[config.mk]
export PLATFORM = ihp-sg13g2
export DESIGN_NAME = cp0_unit
export DESIGN_NICKNAME = d
export VERILOG_FILES = /design/src/rtl/cp0_pkg.sv /design/src/rtl/cp0_req_arbiter.sv /design/src/rtl/cp0_unit.sv
export SDC_FILE = /design/constraint.sdc
export NUM_CORES = 1
export LEC_CHECK = 0
export BUFFER_PORTS_ARGS = -buffer_cell sg13g2_buf_4
export CAP_MARGIN = 5
export CORE_MARGIN = 30
export CORE_UTILIZATION = 29
export CTS_BUF_LIST = sg13g2_buf_4
export DETAILED_ROUTE_END_ITERATION = 10
export PLACE_DENSITY = 0.49
export REMOVE_ABC_BUFFERS = 1
export SLEW_MARGIN = 20
export SYNTH_ARGS = -nofsm -noshare
export SYNTH_HDL_FRONTEND = slang
export SYNTH_SLANG_ARGS = --single-unit
export TNS_END_PERCENT = 20
[constraint.sdc]
create_clock -name clk -period 3.7 [get_ports clk]
set_input_delay 0.74 -clock clk [delete_from_list [all_inputs] [get_ports clk]]
set_output_delay 0.74 -clock clk [all_outputs]
set_load 0.005 [all_outputs]
[src/rtl/cp0_pkg.sv]
// Shared definitions for the coprocessor-0 exception/interrupt controller:
// CP0 register numbers, exception codes, SR/Cause field positions, the
// controller state type and helpers that assemble SR/Cause read words.
package cp0_pkg;

   // CP0 register numbers used by mtc0/mfc0
   localparam logic [4:0] CP0_BADVADDR = 5'd8;
   localparam logic [4:0] CP0_SR       = 5'd12;
   localparam logic [4:0] CP0_CAUSE    = 5'd13;
   localparam logic [4:0] CP0_EPC      = 5'd14;
   localparam logic [4:0] CP0_PRID     = 5'd15;

   // ExcCode values carried down the pipeline
   localparam logic [4:0] EXC_INT  = 5'd0;
   localparam logic [4:0] EXC_ADEL = 5'd4;
   localparam logic [4:0] EXC_ADES = 5'd5;
   localparam logic [4:0] EXC_RI   = 5'd10;
   localparam logic [4:0] EXC_OV   = 5'd12;

   // SR field positions
   localparam int SR_IM_HI = 15;
   localparam int SR_IM_LO = 10;
   localparam int SR_EXL   = 1;
   localparam int SR_IE    = 0;

   // Cause field positions
   localparam int CAUSE_BD     = 31;
   localparam int CAUSE_IP_HI  = 15;
   localparam int CAUSE_IP_LO  = 10;
   localparam int CAUSE_EXC_HI = 6;
   localparam int CAUSE_EXC_LO = 2;

   // Controller state mirrors SR.EXL
   typedef enum logic {
      ST_USER    = 1'b0,
      ST_HANDLER = 1'b1
   } cp0_state_e;

   // Assemble the SR read word; unimplemented bits read as zero
   function automatic logic [31:0] pack_sr(input logic [5:0] im,
                                           input logic       exl,
                                           input logic       ie);
      logic [31:0] r;
      r                     = '0;
      r[SR_IM_HI:SR_IM_LO]  = im;
      r[SR_EXL]             = exl;
      r[SR_IE]              = ie;
      return r;
   endfunction

   // Assemble the Cause read word; unimplemented bits read as zero
   function automatic logic [31:0] pack_cause(input logic       bd,
                                              input logic [5:0] ip,
                                              input logic [4:0] exc);
      logic [31:0] r;
      r                           = '0;
      r[CAUSE_BD]                 = bd;
      r[CAUSE_IP_HI:CAUSE_IP_LO]  = ip;
      r[CAUSE_EXC_HI:CAUSE_EXC_LO] = exc;
      return r;
   endfunction

endpackage

[src/rtl/cp0_req_arbiter.sv]
// Combinational arbitration of external interrupts against the pipelined
// exception code. Interrupts win; nothing is requested while EXL is set.
module cp0_req_arbiter
   import cp0_pkg::*;
(
   input  logic [5:0] sr_im,
   input  logic       sr_exl,
   input  logic       sr_ie,
   input  logic [5:0] hw_int,
   input  logic [4:0] m_exc,
   output logic       int_req,
   output logic       exc_req,
   output logic [4:0] code
);

   // Decide which event (if any) is taken and which ExcCode it records
   always_comb begin
      int_req = sr_ie & ~sr_exl & (|(sr_im & hw_int));
      exc_req = ~sr_exl & (m_exc != EXC_INT);
      code    = int_req ? EXC_INT : m_exc;
   end

endmodule

[src/rtl/cp0_unit.sv]
// Coprocessor-0 exception/interrupt controller at the M stage. Holds
// SR/Cause/EPC/PRId, raises the flush-and-vector request and services
// mtc0, mfc0 and eret.
// Optional feature: define CP0_BADVADDR_EN to add the bad_vaddr input and
// the read-only BadVAddr register (CP0 reg 8).
module cp0_unit
   import cp0_pkg::*;
#(
   parameter logic [31:0] PRID         = 32'h2020_0001,
   parameter logic [31:0] HANDLER_ADDR = 32'h0000_4180
) (
   input  logic        clk,
   input  logic        reset,
   input  logic [31:0] M_pc,
   input  logic        M_bd,
   input  logic [4:0]  M_exc,
   input  logic [5:0]  hw_int,
   input  logic        cp0_we,
   input  logic [4:0]  cp0_addr,
   input  logic [31:0] cp0_wdata,
   input  logic        eret,
`ifdef CP0_BADVADDR_EN
   input  logic [31:0] bad_vaddr,
`endif
   output logic [31:0] cp0_rdata,
   output logic [31:0] epc_out,
   output logic        req
);

   // The vector address is consumed by the stage registers; it is declared
   // here only so both sides are configured from one place.
   logic unused_handler_addr;
   assign unused_handler_addr = ^HANDLER_ADDR;

   cp0_state_e  state_q, state_d;
   logic [5:0]  im_q, im_d;
   logic        ie_q, ie_d;
   logic        bd_q, bd_d;
   logic [5:0]  ip_q, ip_d;
   logic [4:0]  exccode_q, exccode_d;
   logic [31:0] epc_q, epc_d;
`ifdef CP0_BADVADDR_EN
   logic [31:0] badvaddr_q, badvaddr_d;
`endif

   logic        exl;
   logic        int_req;
   logic        exc_req;
   logic [4:0]  code;
   logic [31:0] epc_src;
   logic        wr_sr;
   logic        wr_epc;

   assign exl = (state_q == ST_HANDLER);

   cp0_req_arbiter u_arb (
      .sr_im   (im_q),
      .sr_exl  (exl),
      .sr_ie   (ie_q),
      .hw_int  (hw_int),
      .m_exc   (M_exc),
      .int_req (int_req),
      .exc_req (exc_req),
      .code    (code)
   );

   // Request is gated by reset so it drops the moment reset is asserted
   always_comb begin
      req     = ~reset & (int_req | exc_req);
      epc_out = epc_q;
      epc_src = (M_bd ? (M_pc - 32'd4) : M_pc) & ~32'h3;
      // a taken request drops any mtc0 committing in the same cycle
      wr_sr   = cp0_we & ~req & (cp0_addr == CP0_SR);
      wr_epc  = cp0_we & ~req & (cp0_addr == CP0_EPC);
   end

   // Next-state logic for the EXL state machine and the CP0 registers
   always_comb begin
      state_d   = state_q;
      im_d      = im_q;
      ie_d      = ie_q;
      bd_d      = bd_q;
      ip_d      = hw_int;
      exccode_d = exccode_q;
      epc_d     = epc_q;
`ifdef CP0_BADVADDR_EN
      badvaddr_d = badvaddr_q;
`endif

      case (state_q)
         ST_USER: begin
            if (req) begin
               state_d = ST_HANDLER;
            end else if (wr_sr) begin
               state_d = cp0_wdata[SR_EXL] ? ST_HANDLER : ST_USER;
            end
         end
         ST_HANDLER: begin
            if (eret) begin
               state_d = ST_USER;
            end else if (wr_sr) begin
               state_d = cp0_wdata[SR_EXL] ? ST_HANDLER : ST_USER;
            end
         end
         default: state_d = ST_USER;
      endcase

      if (req) begin
         bd_d      = M_bd;
         exccode_d = code;
         epc_d     = epc_src;
`ifdef CP0_BADVADDR_EN
         if (exc_req && !int_req && ((M_exc == EXC_ADEL) || (M_exc == EXC_ADES))) begin
            badvaddr_d = bad_vaddr;
         end
`endif
      end else begin
         if (wr_sr) begin
            im_d = cp0_wdata[SR_IM_HI:SR_IM_LO];
            ie_d = cp0_wdata[SR_IE];
         end
         if (wr_epc) begin
            epc_d = cp0_wdata & ~32'h3;
         end
      end
   end

   // CP0 state registers, cleared asynchronously
   always_ff @(posedge clk or posedge reset) begin
      if (reset) begin
         state_q   <= ST_USER;
         im_q      <= '0;
         ie_q      <= 1'b0;
         bd_q      <= 1'b0;
         ip_q      <= '0;
         exccode_q <= '0;
         epc_q     <= '0;
`ifdef CP0_BADVADDR_EN
         badvaddr_q <= '0;
`endif
      end else begin
         state_q   <= state_d;
         im_q      <= im_d;
         ie_q      <= ie_d;
         bd_q      <= bd_d;
         ip_q      <= ip_d;
         exccode_q <= exccode_d;
         epc_q     <= epc_d;
`ifdef CP0_BADVADDR_EN
         badvaddr_q <= badvaddr_d;
`endif
      end
   end

   // mfc0 read mux; returns pre-edge register contents
   always_comb begin
      cp0_rdata = '0;
      case (cp0_addr)
         CP0_SR:    cp0_rdata = pack_sr(im_q, exl, ie_q);
         CP0_CAUSE: cp0_rdata = pack_cause(bd_q, ip_q, exccode_q);
         CP0_EPC:   cp0_rdata = epc_q;
         CP0_PRID:  cp0_rdata = PRID;
`ifdef CP0_BADVADDR_EN
         CP0_BADVADDR: cp0_rdata = badvaddr_q;
`endif
         default:   cp0_rdata = '0;
      endcase
   end

endmodule

Yosys cells after proc, flatten, opt, wreduce, memory -nomap -nowiden --
Cells that the tools add are included.
Operators by class: div/mod/pow operators 0, shift operators 0, add/sub/neg operators 1, multiply operators 0, reduce and logical (&&, ||, !) cells 4, eq/ne operators 4, bitwise operators 12, magnitude comparators 0, multiplexer cells 11
Operators by type and width (count):
- $pmux 32 s4 | 1
- $mux 32 | 3
- $sub 32x3->32 const B | 1
- $eq 5x4->1 const B | 4
- $and 1x1->1 | 7
- $and 6x6->6 | 1
- $reduce_or 6->1 | 1
- $mux 1 | 5
- $mux 5 | 1
- $reduce_bool 5->1 | 1
- $not 1->1 | 3
- $pmux 1 s2 | 1
- $reduce_and 2->1 | 1
- $reduce_bool 2->1 | 1
- $or 1x1->1 | 1
Word-level totals: memories 0, input bits 85, output and inout bits 65, bits in read-only memories 0, register bits after elaboration 52, latch bits 0, bits in writable memories 0

Depth between registers and ports, before layout --
Gate-level depths: netlist of the first run.
depth after elaboration 11, gate-level depth with buffers 7, gate-level depth less buffers 5

Hierarchy --
From an unflattened synthesis of the first run, not the netlist that was laid out.
Unflattened totals: cells, all modules 350, area, all modules 5943.4 µm²
By module, submodules not included:
- cp0_unit | area each 5791.1 µm², cells each 332, instances 1
- cp0_req_arbiter | area each 152.3 µm², cells each 18, instances 1

Worst setup path after synthesis of the first run --
No wires, ideal clock.
kind input -> output, start input cp0_addr[0], end output cp0_rdata[2], data arrival time 1382 ps, stages 5, path slack 1578 ps, path buffers 2, path through buf_1 -> buf_2 -> nor2b_1 -> a22oi_1 -> nor2_1
Between the ends: word-level cells in the longest chain between the ends 2, elaborated cells on any way between the ends 5, classes of those cells 4 x eq/ne; 1 x mux
Ends and longest elaborated chain:
- start, declared | RTL line cp0_unit.sv:19 | input logic [4:0] cp0_addr,
- $eq 5x4->1 | RTL line cp0_unit.sv:158 | case (cp0_addr)
- $pmux 32 s4 (*) | RTL line cp0_unit.sv:158
- end, declared | RTL line cp0_unit.sv:25 | output logic [31:0] cp0_rdata,
Mark *: on every way between the ends. The rest lies on a longest branch, timed or not.

Final worst setup path of the first run --
start input cp0_addr[4], end output cp0_rdata[24]
The elaborated chain is that of the path after synthesis.

==> results of run 1 <==
-- path summary, 6_finish.rpt --
path | endpoint | start | cells after the start
max | cp0_rdata[24] | cp0_addr[4] | 7
min | exccode_q[2]$_DFFE_PP0P_ | exccode_q[2]$_DFFE_PP0P_ | 2
max reg2reg | epc_out[19]$_DFFE_PP0P_ | im_q[0]$_DFFE_PP0P_ | 9
min reg2reg | exccode_q[2]$_DFFE_PP0P_ | exccode_q[2]$_DFFE_PP0P_ | 2
max in group asynchronous | ip_q[3]$_DFF_PP0_ | reset | 4
min in group asynchronous | exccode_q[0]$_DFFE_PP0P_ | reset | 2
-- logic make-up (layout without fill, tap and decap cells) --
logic type | Yosys count | after routing | share of synthesized area
buffers and inverters | 34 | 205 | 0.0673
DFF | 50 | 50 | 0.402
muxes | 45 | 45 | 0.134
other | 1 | 2 | 0.00119
and+or+nand+nor | 131 | 131 | 0.214
xor gates and xnor gates | 28 | 28 | 0.0667
AOI/OAI and AO/OA | 56 | 56 | 0.115
-- cell type report --
cell class / count / area, sq um / area share
clock buffers: 9 / 131 / 0.0158
inverters: 9 / 49.0 / 0.00592
multi-input cells: 260 / 3230 / 0.390
repair buffers: 181 / 2380 / 0.287
flip-flops and latches: 50 / 2450 / 0.296
tie cells: 2 / 14.5 / 0.00175
clock inverters: 6 / 32.7 / 0.00394
-- worst min-delay path, stage by stage, from the launching register on --
cell and delay [ns]:
dfrbpq_1 0.19, inv_1 0.04, o21ai_1 0.06
-- registers in the layout, indices dropped and copies added (netlist names) --
signal     flops
epc_out       30
bd_q           1
exccode_q      5
im_q           6
ip_q           6
exl            1
ie_q           1
-- Yosys cell counts --
master | number | share of area
a22oi_1 | 15 | 0.027
buf_4 | 5 | 0.012
buf_8 | 6 | 0.023
a21oi_2 | 30 | 0.071
and2_1 | 17 | 0.025
xor2_1 | 2 | 0.0048
mux2_1 | 44 | 0.13
or2_2 | 2 | 0.0036
nand3_1 | 7 | 0.010
buf_16 | 1 | 0.0074
buf_2 | 4 | 0.0060
dfrbpq_1 | 50 | 0.40
a21oi_1 | 2 | 0.0030
or3_1 | 1 | 0.0021
xnor2_1 | 26 | 0.062
tielo | 1 | 0.0012
nand4_1 | 2 | 0.0036
buf_1 | 9 | 0.011
nor3_2 | 2 | 0.0054
nor3_1 | 10 | 0.015
a21o_1 | 1 | 0.0021
nor4_2 | 12 | 0.043
or4_1 | 4 | 0.0095
nor2b_2 | 1 | 0.0021
nand3b_1 | 3 | 0.0063
nor2b_1 | 4 | 0.0060
o21ai_1 | 8 | 0.012
or2_1 | 3 | 0.0045
nand2_1 | 5 | 0.0060
mux2_2 | 1 | 0.0033
and3_1 | 1 | 0.0021
or3_2 | 1 | 0.0024
nand2b_1 | 1 | 0.0015
inv_1 | 9 | 0.0080
nor2_1 | 55 | 0.065
-- per-stage QoR --
stage,instances,hold WS [ns]
finish,517,0.312
global route,517,0.343
CTS,517,0.315
detailed placement,502,0.294
global placement,502,0.294
floorplan,321,0.277
-- per-layer routing --
| metal | vias up | track usage | share of wire |
|---|---|---|---|
| Metal5 | - | 0 | 0 |
| Metal4 | 0 | 0 | 0.00057 |
| Metal3 | 4 | 0.0964 | 0.47 |
| Metal2 | 1340 | 0.132 | 0.53 |
| Metal1 | 1576 | - | - |
-- power by group --
| group | switching, W | internal, W | total, W |
|---|---|---|---|
| clock network | 0.000132 | 0.0000948 | 0.000228 |
| registers | 0.000106 | 0.00100 | 0.00111 |
| logic | 0.000260 | 0.000377 | 0.000638 |
| total | 0.000499 | 0.00147 | 0.00197 |
==> reports/results.ini, run 1 <==
[cells_and_area]
num_antenna_cells=0
n_fill_cell=1330
final_nets=598
syn_to_final_growth_pct=35.8
final_common_cell=buf_4
mostFrequentLayoutCells=154 x buf_4, 55 x nor2_1, 50 x dfrbpq_1
drive_above_1_share=0.402
final_design_area_no_fill_sq_um=8280
final_util=0.399

[sta]
setup_viol=0
skew_ns=0.0112
worstMarginPinSlew_ns=0.661
period_share=0.689
final_max_slew_viol_count=0
timing.final.ws_setup_ns=1.15
maxSlewHeadroom=0.737
setup_tns_ns=0
rsz0062_at_grt=no
min_period_ns=2.55
drv_fanout=0
finalHoldViolCount=0
fmax_mhz=392

[die]
coreArea_sq_um=20800
dieArea_sq_um=42000
num_rows=38
die_y_microns=205
well_tap_count=0
initial_core_util=0.294
die_x_microns=205
io_pins=150

[detailed_routing]
wl_metal2_mm=9.18
wl_metal4_microns=10
drc=0
drtPass1Iterations=4
drt_iter0_markers=73
avgRoutedWirePerCell_microns=33.8
routed_via_density=5.65
metal3_length_mm=8.30
ant_nets=0
vias=2920
drt-total-wl_mm=17.5

[cts]
holdBufCountCts=0
clock_path_buffers=2
postCtsSetupBuffers=0
tritoncts=built
ctsResizeCount=0
cts_buffers=9
clock_sinks=50
root_buffer=buf_4
path_clk_slew_ns=0.05
insertion_delay_ns=0.25
htreeDepth=3

[pwr]
p_per_area_nw_per_um2=238
irDropWorstVdd_v=0.00206
p_total_w=0.00197
p_leak_nw=831

[setup_path]
required_ns=2.96
setup.worst_path.start_class=input pin
arrival_ns=1.81
crit_path_end_kind=output pin
cp_top_family=buffers and inverters
cp_max_fo=8
slowest_stage=nor3_2
crit_path_max_incr_delay_ns=0.26
path_cells=buf_4 > nand3b_1 > buf_1 > nor3_2 > buf_1 > and2_1 > buf_4
worstSetupPathType=in2out
worst-path-buf-inv=4
r2r_setup_slack_ns=1.76

[place]
gp_congestion=0.543
io_buffers=145
dpl.hpwl_mm=15.1
place_area_sq_um=8120
place_ws_ns=1.07

[logic_synthesis]
seq_area_frac_synth=0.402
avgSynthCellArea_sq_um=17.7
ys_ff_latch=50
postSynthCellCount=345
yosysWarnings=1
synth_cell_type_count=35
synth_area_sq_um=6100

[grt]
antenna_found_initial=0
grt_pass1_wl_mm=25.5
grt_usage=0.0563
grt_pass1_vias=3369
grt_max_degree=9
overflow=0

[run]
drv_cap=0

[run_status]
status=finished, final reports clean

[worst_hold_path]
hp-class=reg2reg

Power figures use the tool's default switching activity.
==> inputs of run 2 (changes only) <==
Clock period 3.7 ns to 2.4 ns, I/O delays scaled along.
==> run 2 against run 1 <==
Effect of this change:
- setup slack worse by 0.70 ns
- cell area increased by 0.92%
- first-iteration DRC count is 22% higher
- combinational power is 54% higher
- non-clock buffer count grew 6
- clock skew down 0.0011 ns
- sequential power grew 54%
- hold slack got worse by 0.0038 ns
- flip-flop and latch count unchanged
- critical path depth stayed put
- register-to-register slack worse by 0.88 ns
- final cell count rose by 1.2%
- critical path type unchanged
==> reports/results.ini, run 2 (synthesis gave the netlist of run 1 again) <==
[cells_and_area]
largest_reg_flops=30
final_nets=604
n_fill_cell=1323
drive_above_1_share=0.396
num_antenna_cells=0
fin_cells=523
final_common_cell=buf_4
mostFrequentLayoutCells=155 x buf_4, 55 x nor2_1, 50 x dfrbpq_1
syn_to_final_growth_pct=37.1

[sta]
setup_viol=0
timing.final.ws_setup_ns=0.452
rsz0062_at_grt=no
final_max_slew_viol_count=0
drv_fanout=0
worstMarginPinSlew_ns=0.447
setup_tns_ns=0
maxSlewHeadroom=0.822
skew_ns=0.0101
finalHoldViolCount=0
period_share=0.812
min_period_ns=1.95
fmax_mhz=513

[detailed_routing]
routed_via_density=5.56
drtPass1Iterations=4
ant_nets=0
drc=0
drt_iter0_markers=89
wl_metal4_microns=32
drt-total-wl_mm=17.3
avgRoutedWirePerCell_microns=33.1
vias=2909
highest-signal-layer=Metal4
wl_metal2_mm=9.01
metal3_length_mm=8.27

[cts]
holdBufCountCts=0
insertion_delay_ns=0.25
ctsResizeCount=0
htreeDepth=3
clock_sinks=50
postCtsSetupBuffers=0
tritoncts=built
clock_path_buffers=2
root_buffer=buf_4
cts_buffers=9
path_clk_slew_ns=0.05

[place]
gp_congestion=0.542
io_buffers=145
dpl.hpwl_mm=15.0
place_ws_ns=0.360
dp.cells=508

[worst_hold_path]
min_delay_path_depth=2
hp-start=exccode_q[1]$_DFFE_PP0P_
hp-class=reg2reg
min_to=exccode_q[1]$_DFFE_PP0P_

[die]
num_rows=38
die_x_microns=205
well_tap_count=0
dieArea_sq_um=42000
initial_core_util=0.294
die_y_microns=205
coreArea_sq_um=20800
io_pins=150

[grt]
grt_pass1_vias=3243
grt_pass1_wl_mm=24.8
grt_max_degree=9
grt_usage=0.0549
overflow=0
antenna_found_initial=0

[setup_path]
arrival_ns=1.47
worstSetupPathType=in2out
reg2reg_from=im_q[3]$_DFFE_PP0P_
crit_path_end_kind=output pin
timing.rr.end=epc_out[27]$_DFFE_PP0P_
cp_max_fo=8
required_ns=1.92
reg2reg_depth=7
r2r_setup_slack_ns=0.88
setup.worst_path.start_class=input pin

[pwr]
sw_frac_of_total=0.252
p_leak_nw=830
irDropWorstVdd_v=0.00635
power_switching_w=0.000767
pwr-share-seq=0.562
pwr-share-clk=0.115
p_int_w=0.00227
p_per_area_nw_per_um2=364
comb_power_share=0.324

[run]
drv_cap=0

[run_status]
status=finished, final reports clean

==> run 2: cell types whose count changed in the layout (fill, tap and decap cells not counted) <==
cell and delta:
buf_1 +7, buf_8 +2, buf_4 +1, buf_2 -4
==> run 2: cell type report <==
class | instances | area, sq um | share of cell area
tie | 2 | 14.5 | 0.00174
timing repair buffer | 187 | 2450 | 0.293
clock buffer | 9 | 131 | 0.0156
multi-input combinational | 260 | 3230 | 0.386
inverter | 9 | 49.0 | 0.00586
sequential | 50 | 2450 | 0.293
clock inverter | 6 | 32.7 | 0.00391
==> run 2: power groups by stage <==
| stage | registers (W) | clock network, W | logic (W) |
|---|---|---|---|
| after global routing | 0.00175 | 0.000394 | 0.00108 |
| after detailed placement | 0.00173 | 0 | 0.00100 |
| after floorplan | 0.00167 | 0 | 0.000514 |
| final | 0.00171 | 0.000349 | 0.000984 |
| after CTS | 0.00172 | 0.000365 | 0.00101 |
| after global placement | 0.00173 | 0 | 0.000999 |
==> run 2: worst max-delay path by stage <==
stage / end / start / depth (start not counted) / slack [ns]
global route: cp0_rdata[7] / cp0_addr[4] / 7 / 0.26
floorplan: ie_q$_DFFE_PP0P_ / hw_int[0] / 5 / -1.27
detailed placement: cp0_rdata[7] / cp0_addr[4] / 7 / 0.36
CTS: cp0_rdata[7] / cp0_addr[4] / 7 / 0.36
global placement: cp0_rdata[8] / cp0_addr[4] / 7 / 0.39
finish: cp0_rdata[7] / cp0_addr[4] / 7 / 0.45
==> run 2: metal layers <==
metal	vias to the layer above	track usage
Metal5	-	0
Metal2	1310	0.128
Metal1	1591	-
Metal3	8	0.0951
Metal4	0	0
==> run 2: critical path, stage by stage <==
cell and delay (ns):
buf_4 0.06, nand3b_1 0.12, buf_1 0.14, nor3_2 0.21, buf_1 0.23, and2_1 0.14
buf_4 0.09
==> run 2: per-stage QoR <==
| step | total power [W] | hold WS, ns | instance area, sq um | util |
|---|---|---|---|---|
| after detailed placement | 0.00273 | 0.297 | 8190 | 0.395 |
| after global placement | 0.00273 | 0.293 | 8190 | 0.395 |
| after floorplan | 0.00219 | 0.277 | 5740 | - |
| final | 0.00304 | 0.308 | 8360 | 0.403 |
| after global routing | 0.00322 | 0.299 | 8360 | 0.403 |
| after CTS | 0.00309 | 0.315 | 8360 | 0.403 |
==> inputs of run 3 (changes only) <==
Settings changed: ABC_AREA set to 1, PLACE_DENSITY 0.49 to 0.5.
Clock period 2.4 ns to 1.8 ns, I/O delays scaled along.
==> run 3 against run 2 <==
Effect of this change:
- largest cell class unchanged
- largest power group unchanged
- final cell count rose by 25%
- count of clock-buffer cells in the layout unchanged
- highest routed layer unchanged
- flip-flop and latch count is the same
- critical endpoint is now cp0_rdata[19]
==> reports/results.ini, run 3 <==
[detailed_routing]
drc=0
vias=3560
drt-total-wl_mm=19.9
routed_via_density=5.44
avgRoutedWirePerCell_microns=30.4
drtPass1Iterations=6
ant_nets=0
drt_iter0_markers=106

[logic_synthesis]
synthFlopType=dfrbpq_1
synth.most_common_cell=nand2_1
avgSynthCellArea_sq_um=12.7
synth.top_cell.area_share=0.410
synthTopCellsByArea=dfrbpq_1 41%, nand2_1 12%, o21ai_1 7.6%, nor2_1 6.8%, inv_1 4.8%
ys_ff_latch=50
yosysWarnings=1
synth_cell_type_count=33
postSynthCellCount=471
seq_area_frac_synth=0.410
synth_area_sq_um=5970
synth_top_area_cell=dfrbpq_1
synthTopCellsByCount=97 x nand2_1, 56 x nor2_1, 53 x inv_1

[cts]
clock_path_buffers=2
tritoncts=built
path_clk_slew_ns=0.05
postCtsSetupBuffers=0
htreeDepth=3
cts_buffers=9
insertion_delay_ns=0.24
root_buffer=buf_4
clock_sinks=50

[grt]
grt_max_degree=9
grt_pass1_wl_mm=29.2
antenna_found_initial=0
overflow=0
grt_usage=0.0640
grt_pass1_vias=3941

[cells_and_area]
regArea_sq_um=2450
final_nets=735
final_common_cell=buf_4
num_antenna_cells=0
largest_reg_flops=30
multi_input_area_sq_um=3040
n_fill_cell=1330
drive_above_1_share=0.291
final_util=0.423
final_design_area_no_fill_sq_um=8460
mostFrequentLayoutCells=158 x buf_4, 97 x nand2_1, 59 x inv_1
syn_to_final_growth_pct=41.8

[sta]
worstMarginPinSlew_ns=0.250
holdWs_ns=0.208
min_period_ns=1.67
finalHoldViolCount=0
drv_fanout=0
rsz0062_at_grt=no
period_share=0.926
skew_ns=0.00986
final_max_slew_viol_count=0
fmax_mhz=600
setup_viol=0
maxSlewHeadroom=0.900
setup_tns_ns=0

[die]
dieArea_sq_um=41400
well_tap_count=0
num_rows=37
io_pins=150
coreArea_sq_um=20000
initial_core_util=0.298
die_y_microns=203
die_x_microns=203

[setup_path]
required_ns=1.44
reg2reg_from=im_q[4]$_DFFE_PP0P_
r2r_setup_slack_ns=0.44
worstSetupPathType=in2out
crit_path_end_kind=output pin
setup.worst_path.start_class=input pin
reg2reg_depth=12
timing.rr.end=epc_out[24]$_DFFE_PP0P_
arrival_ns=1.31
crit_start=cp0_addr[2]
cp_max_fo=8

[place]
io_buffers=145
gp_congestion=0.549
place_area_sq_um=8300
dpl.hpwl_mm=17.3

[worst_hold_path]
min_to=ip_q[3]$_DFF_PP0_
hp-start=hw_int[3]
hp-class=in2reg
min_delay_path_depth=1

[pwr]
p_per_area_nw_per_um2=489
p_total_w=0.00414
p_leak_nw=766
irDropWorstVdd_v=0.00401

[run]
drv_cap=0

[run_status]
status=finished, final reports clean

-- run 3: stage by stage --
| step | worst slack [ns] | std cells |
|---|---|---|
| final | 0.133 | 654 |
| after global placement | 0.0924 | 639 |
| after floorplan | -0.0506 | 455 |
| after CTS | 0.0649 | 654 |
| after detailed placement | 0.0696 | 639 |
| after global routing | 0.0156 | 654 |
-- run 3: layout make-up --
type,instances,area share
clock buffers,9,0.0154
clock inverters,6,0.00386
inverters,55,0.0367
multi-input cells,348,0.359
flip-flops and latches,50,0.290
tie cells,2,0.00172
repair buffers,184,0.293
-- run 3: kinds of logic after synthesis --
family,after synthesis,share of synthesized area
AOI/OAI and AO/OA,95,0.151
xor gates and xnor gates,3,0.00730
buffers and inverters,72,0.0788
DFF,50,0.410
muxes,2,0.00608
other,1,0.00122
and+or+nand+nor,248,0.345
-- run 3: worst max-delay path by stage --
| stage | endpoint | slack (ns) | cells past startpoint |
|---|---|---|---|
| final | cp0_rdata[19] | 0.13 | 8 |
| after global routing | cp0_rdata[9] | 0.02 | 8 |
| after CTS | cp0_rdata[19] | 0.06 | 8 |
| after detailed placement | cp0_rdata[8] | 0.07 | 8 |
| after global placement | cp0_rdata[7] | 0.09 | 8 |
| after floorplan | im_q[1]$_DFFE_PP0P_ | -0.05 | 9 |
-- run 3: critical path: stages --
cell and delay [ns]:
buf_4 0.06, nand2_1 0.07, nor2_1 0.09, nand2_1 0.15
buf_1 0.20, buf_2 0.18, nor2b_1 0.09, buf_4 0.11
-- run 3: routing by layer --
layer	share of wire	wire [microns]	up-vias	global-route usage
Metal5	0	0	-	0
Metal4	0.0053	106	0	0
Metal3	0.47	9350	20	0.109
Metal2	0.52	10400	1619	0.152
Metal1	-	-	1921	-
-- run 3: power by group --
| part | total (W) | internal (W) | switching, W |
|---|---|---|---|
| Sequential | 0.00227 | 0.00208 | 0.000186 |
| Combinational | 0.00140 | 0.000773 | 0.000623 |
| Clock | 0.000472 | 0.000195 | 0.000276 |
| Total | 0.00414 | 0.00305 | 0.00109 |
-- run 3: what timing repair did --
item	4_1_cts	5_1_grt
hold buffers	0	0
endpoints found under the setup margin	0	8
endpoints found under the hold margin	0	0
resized for setup	0	1
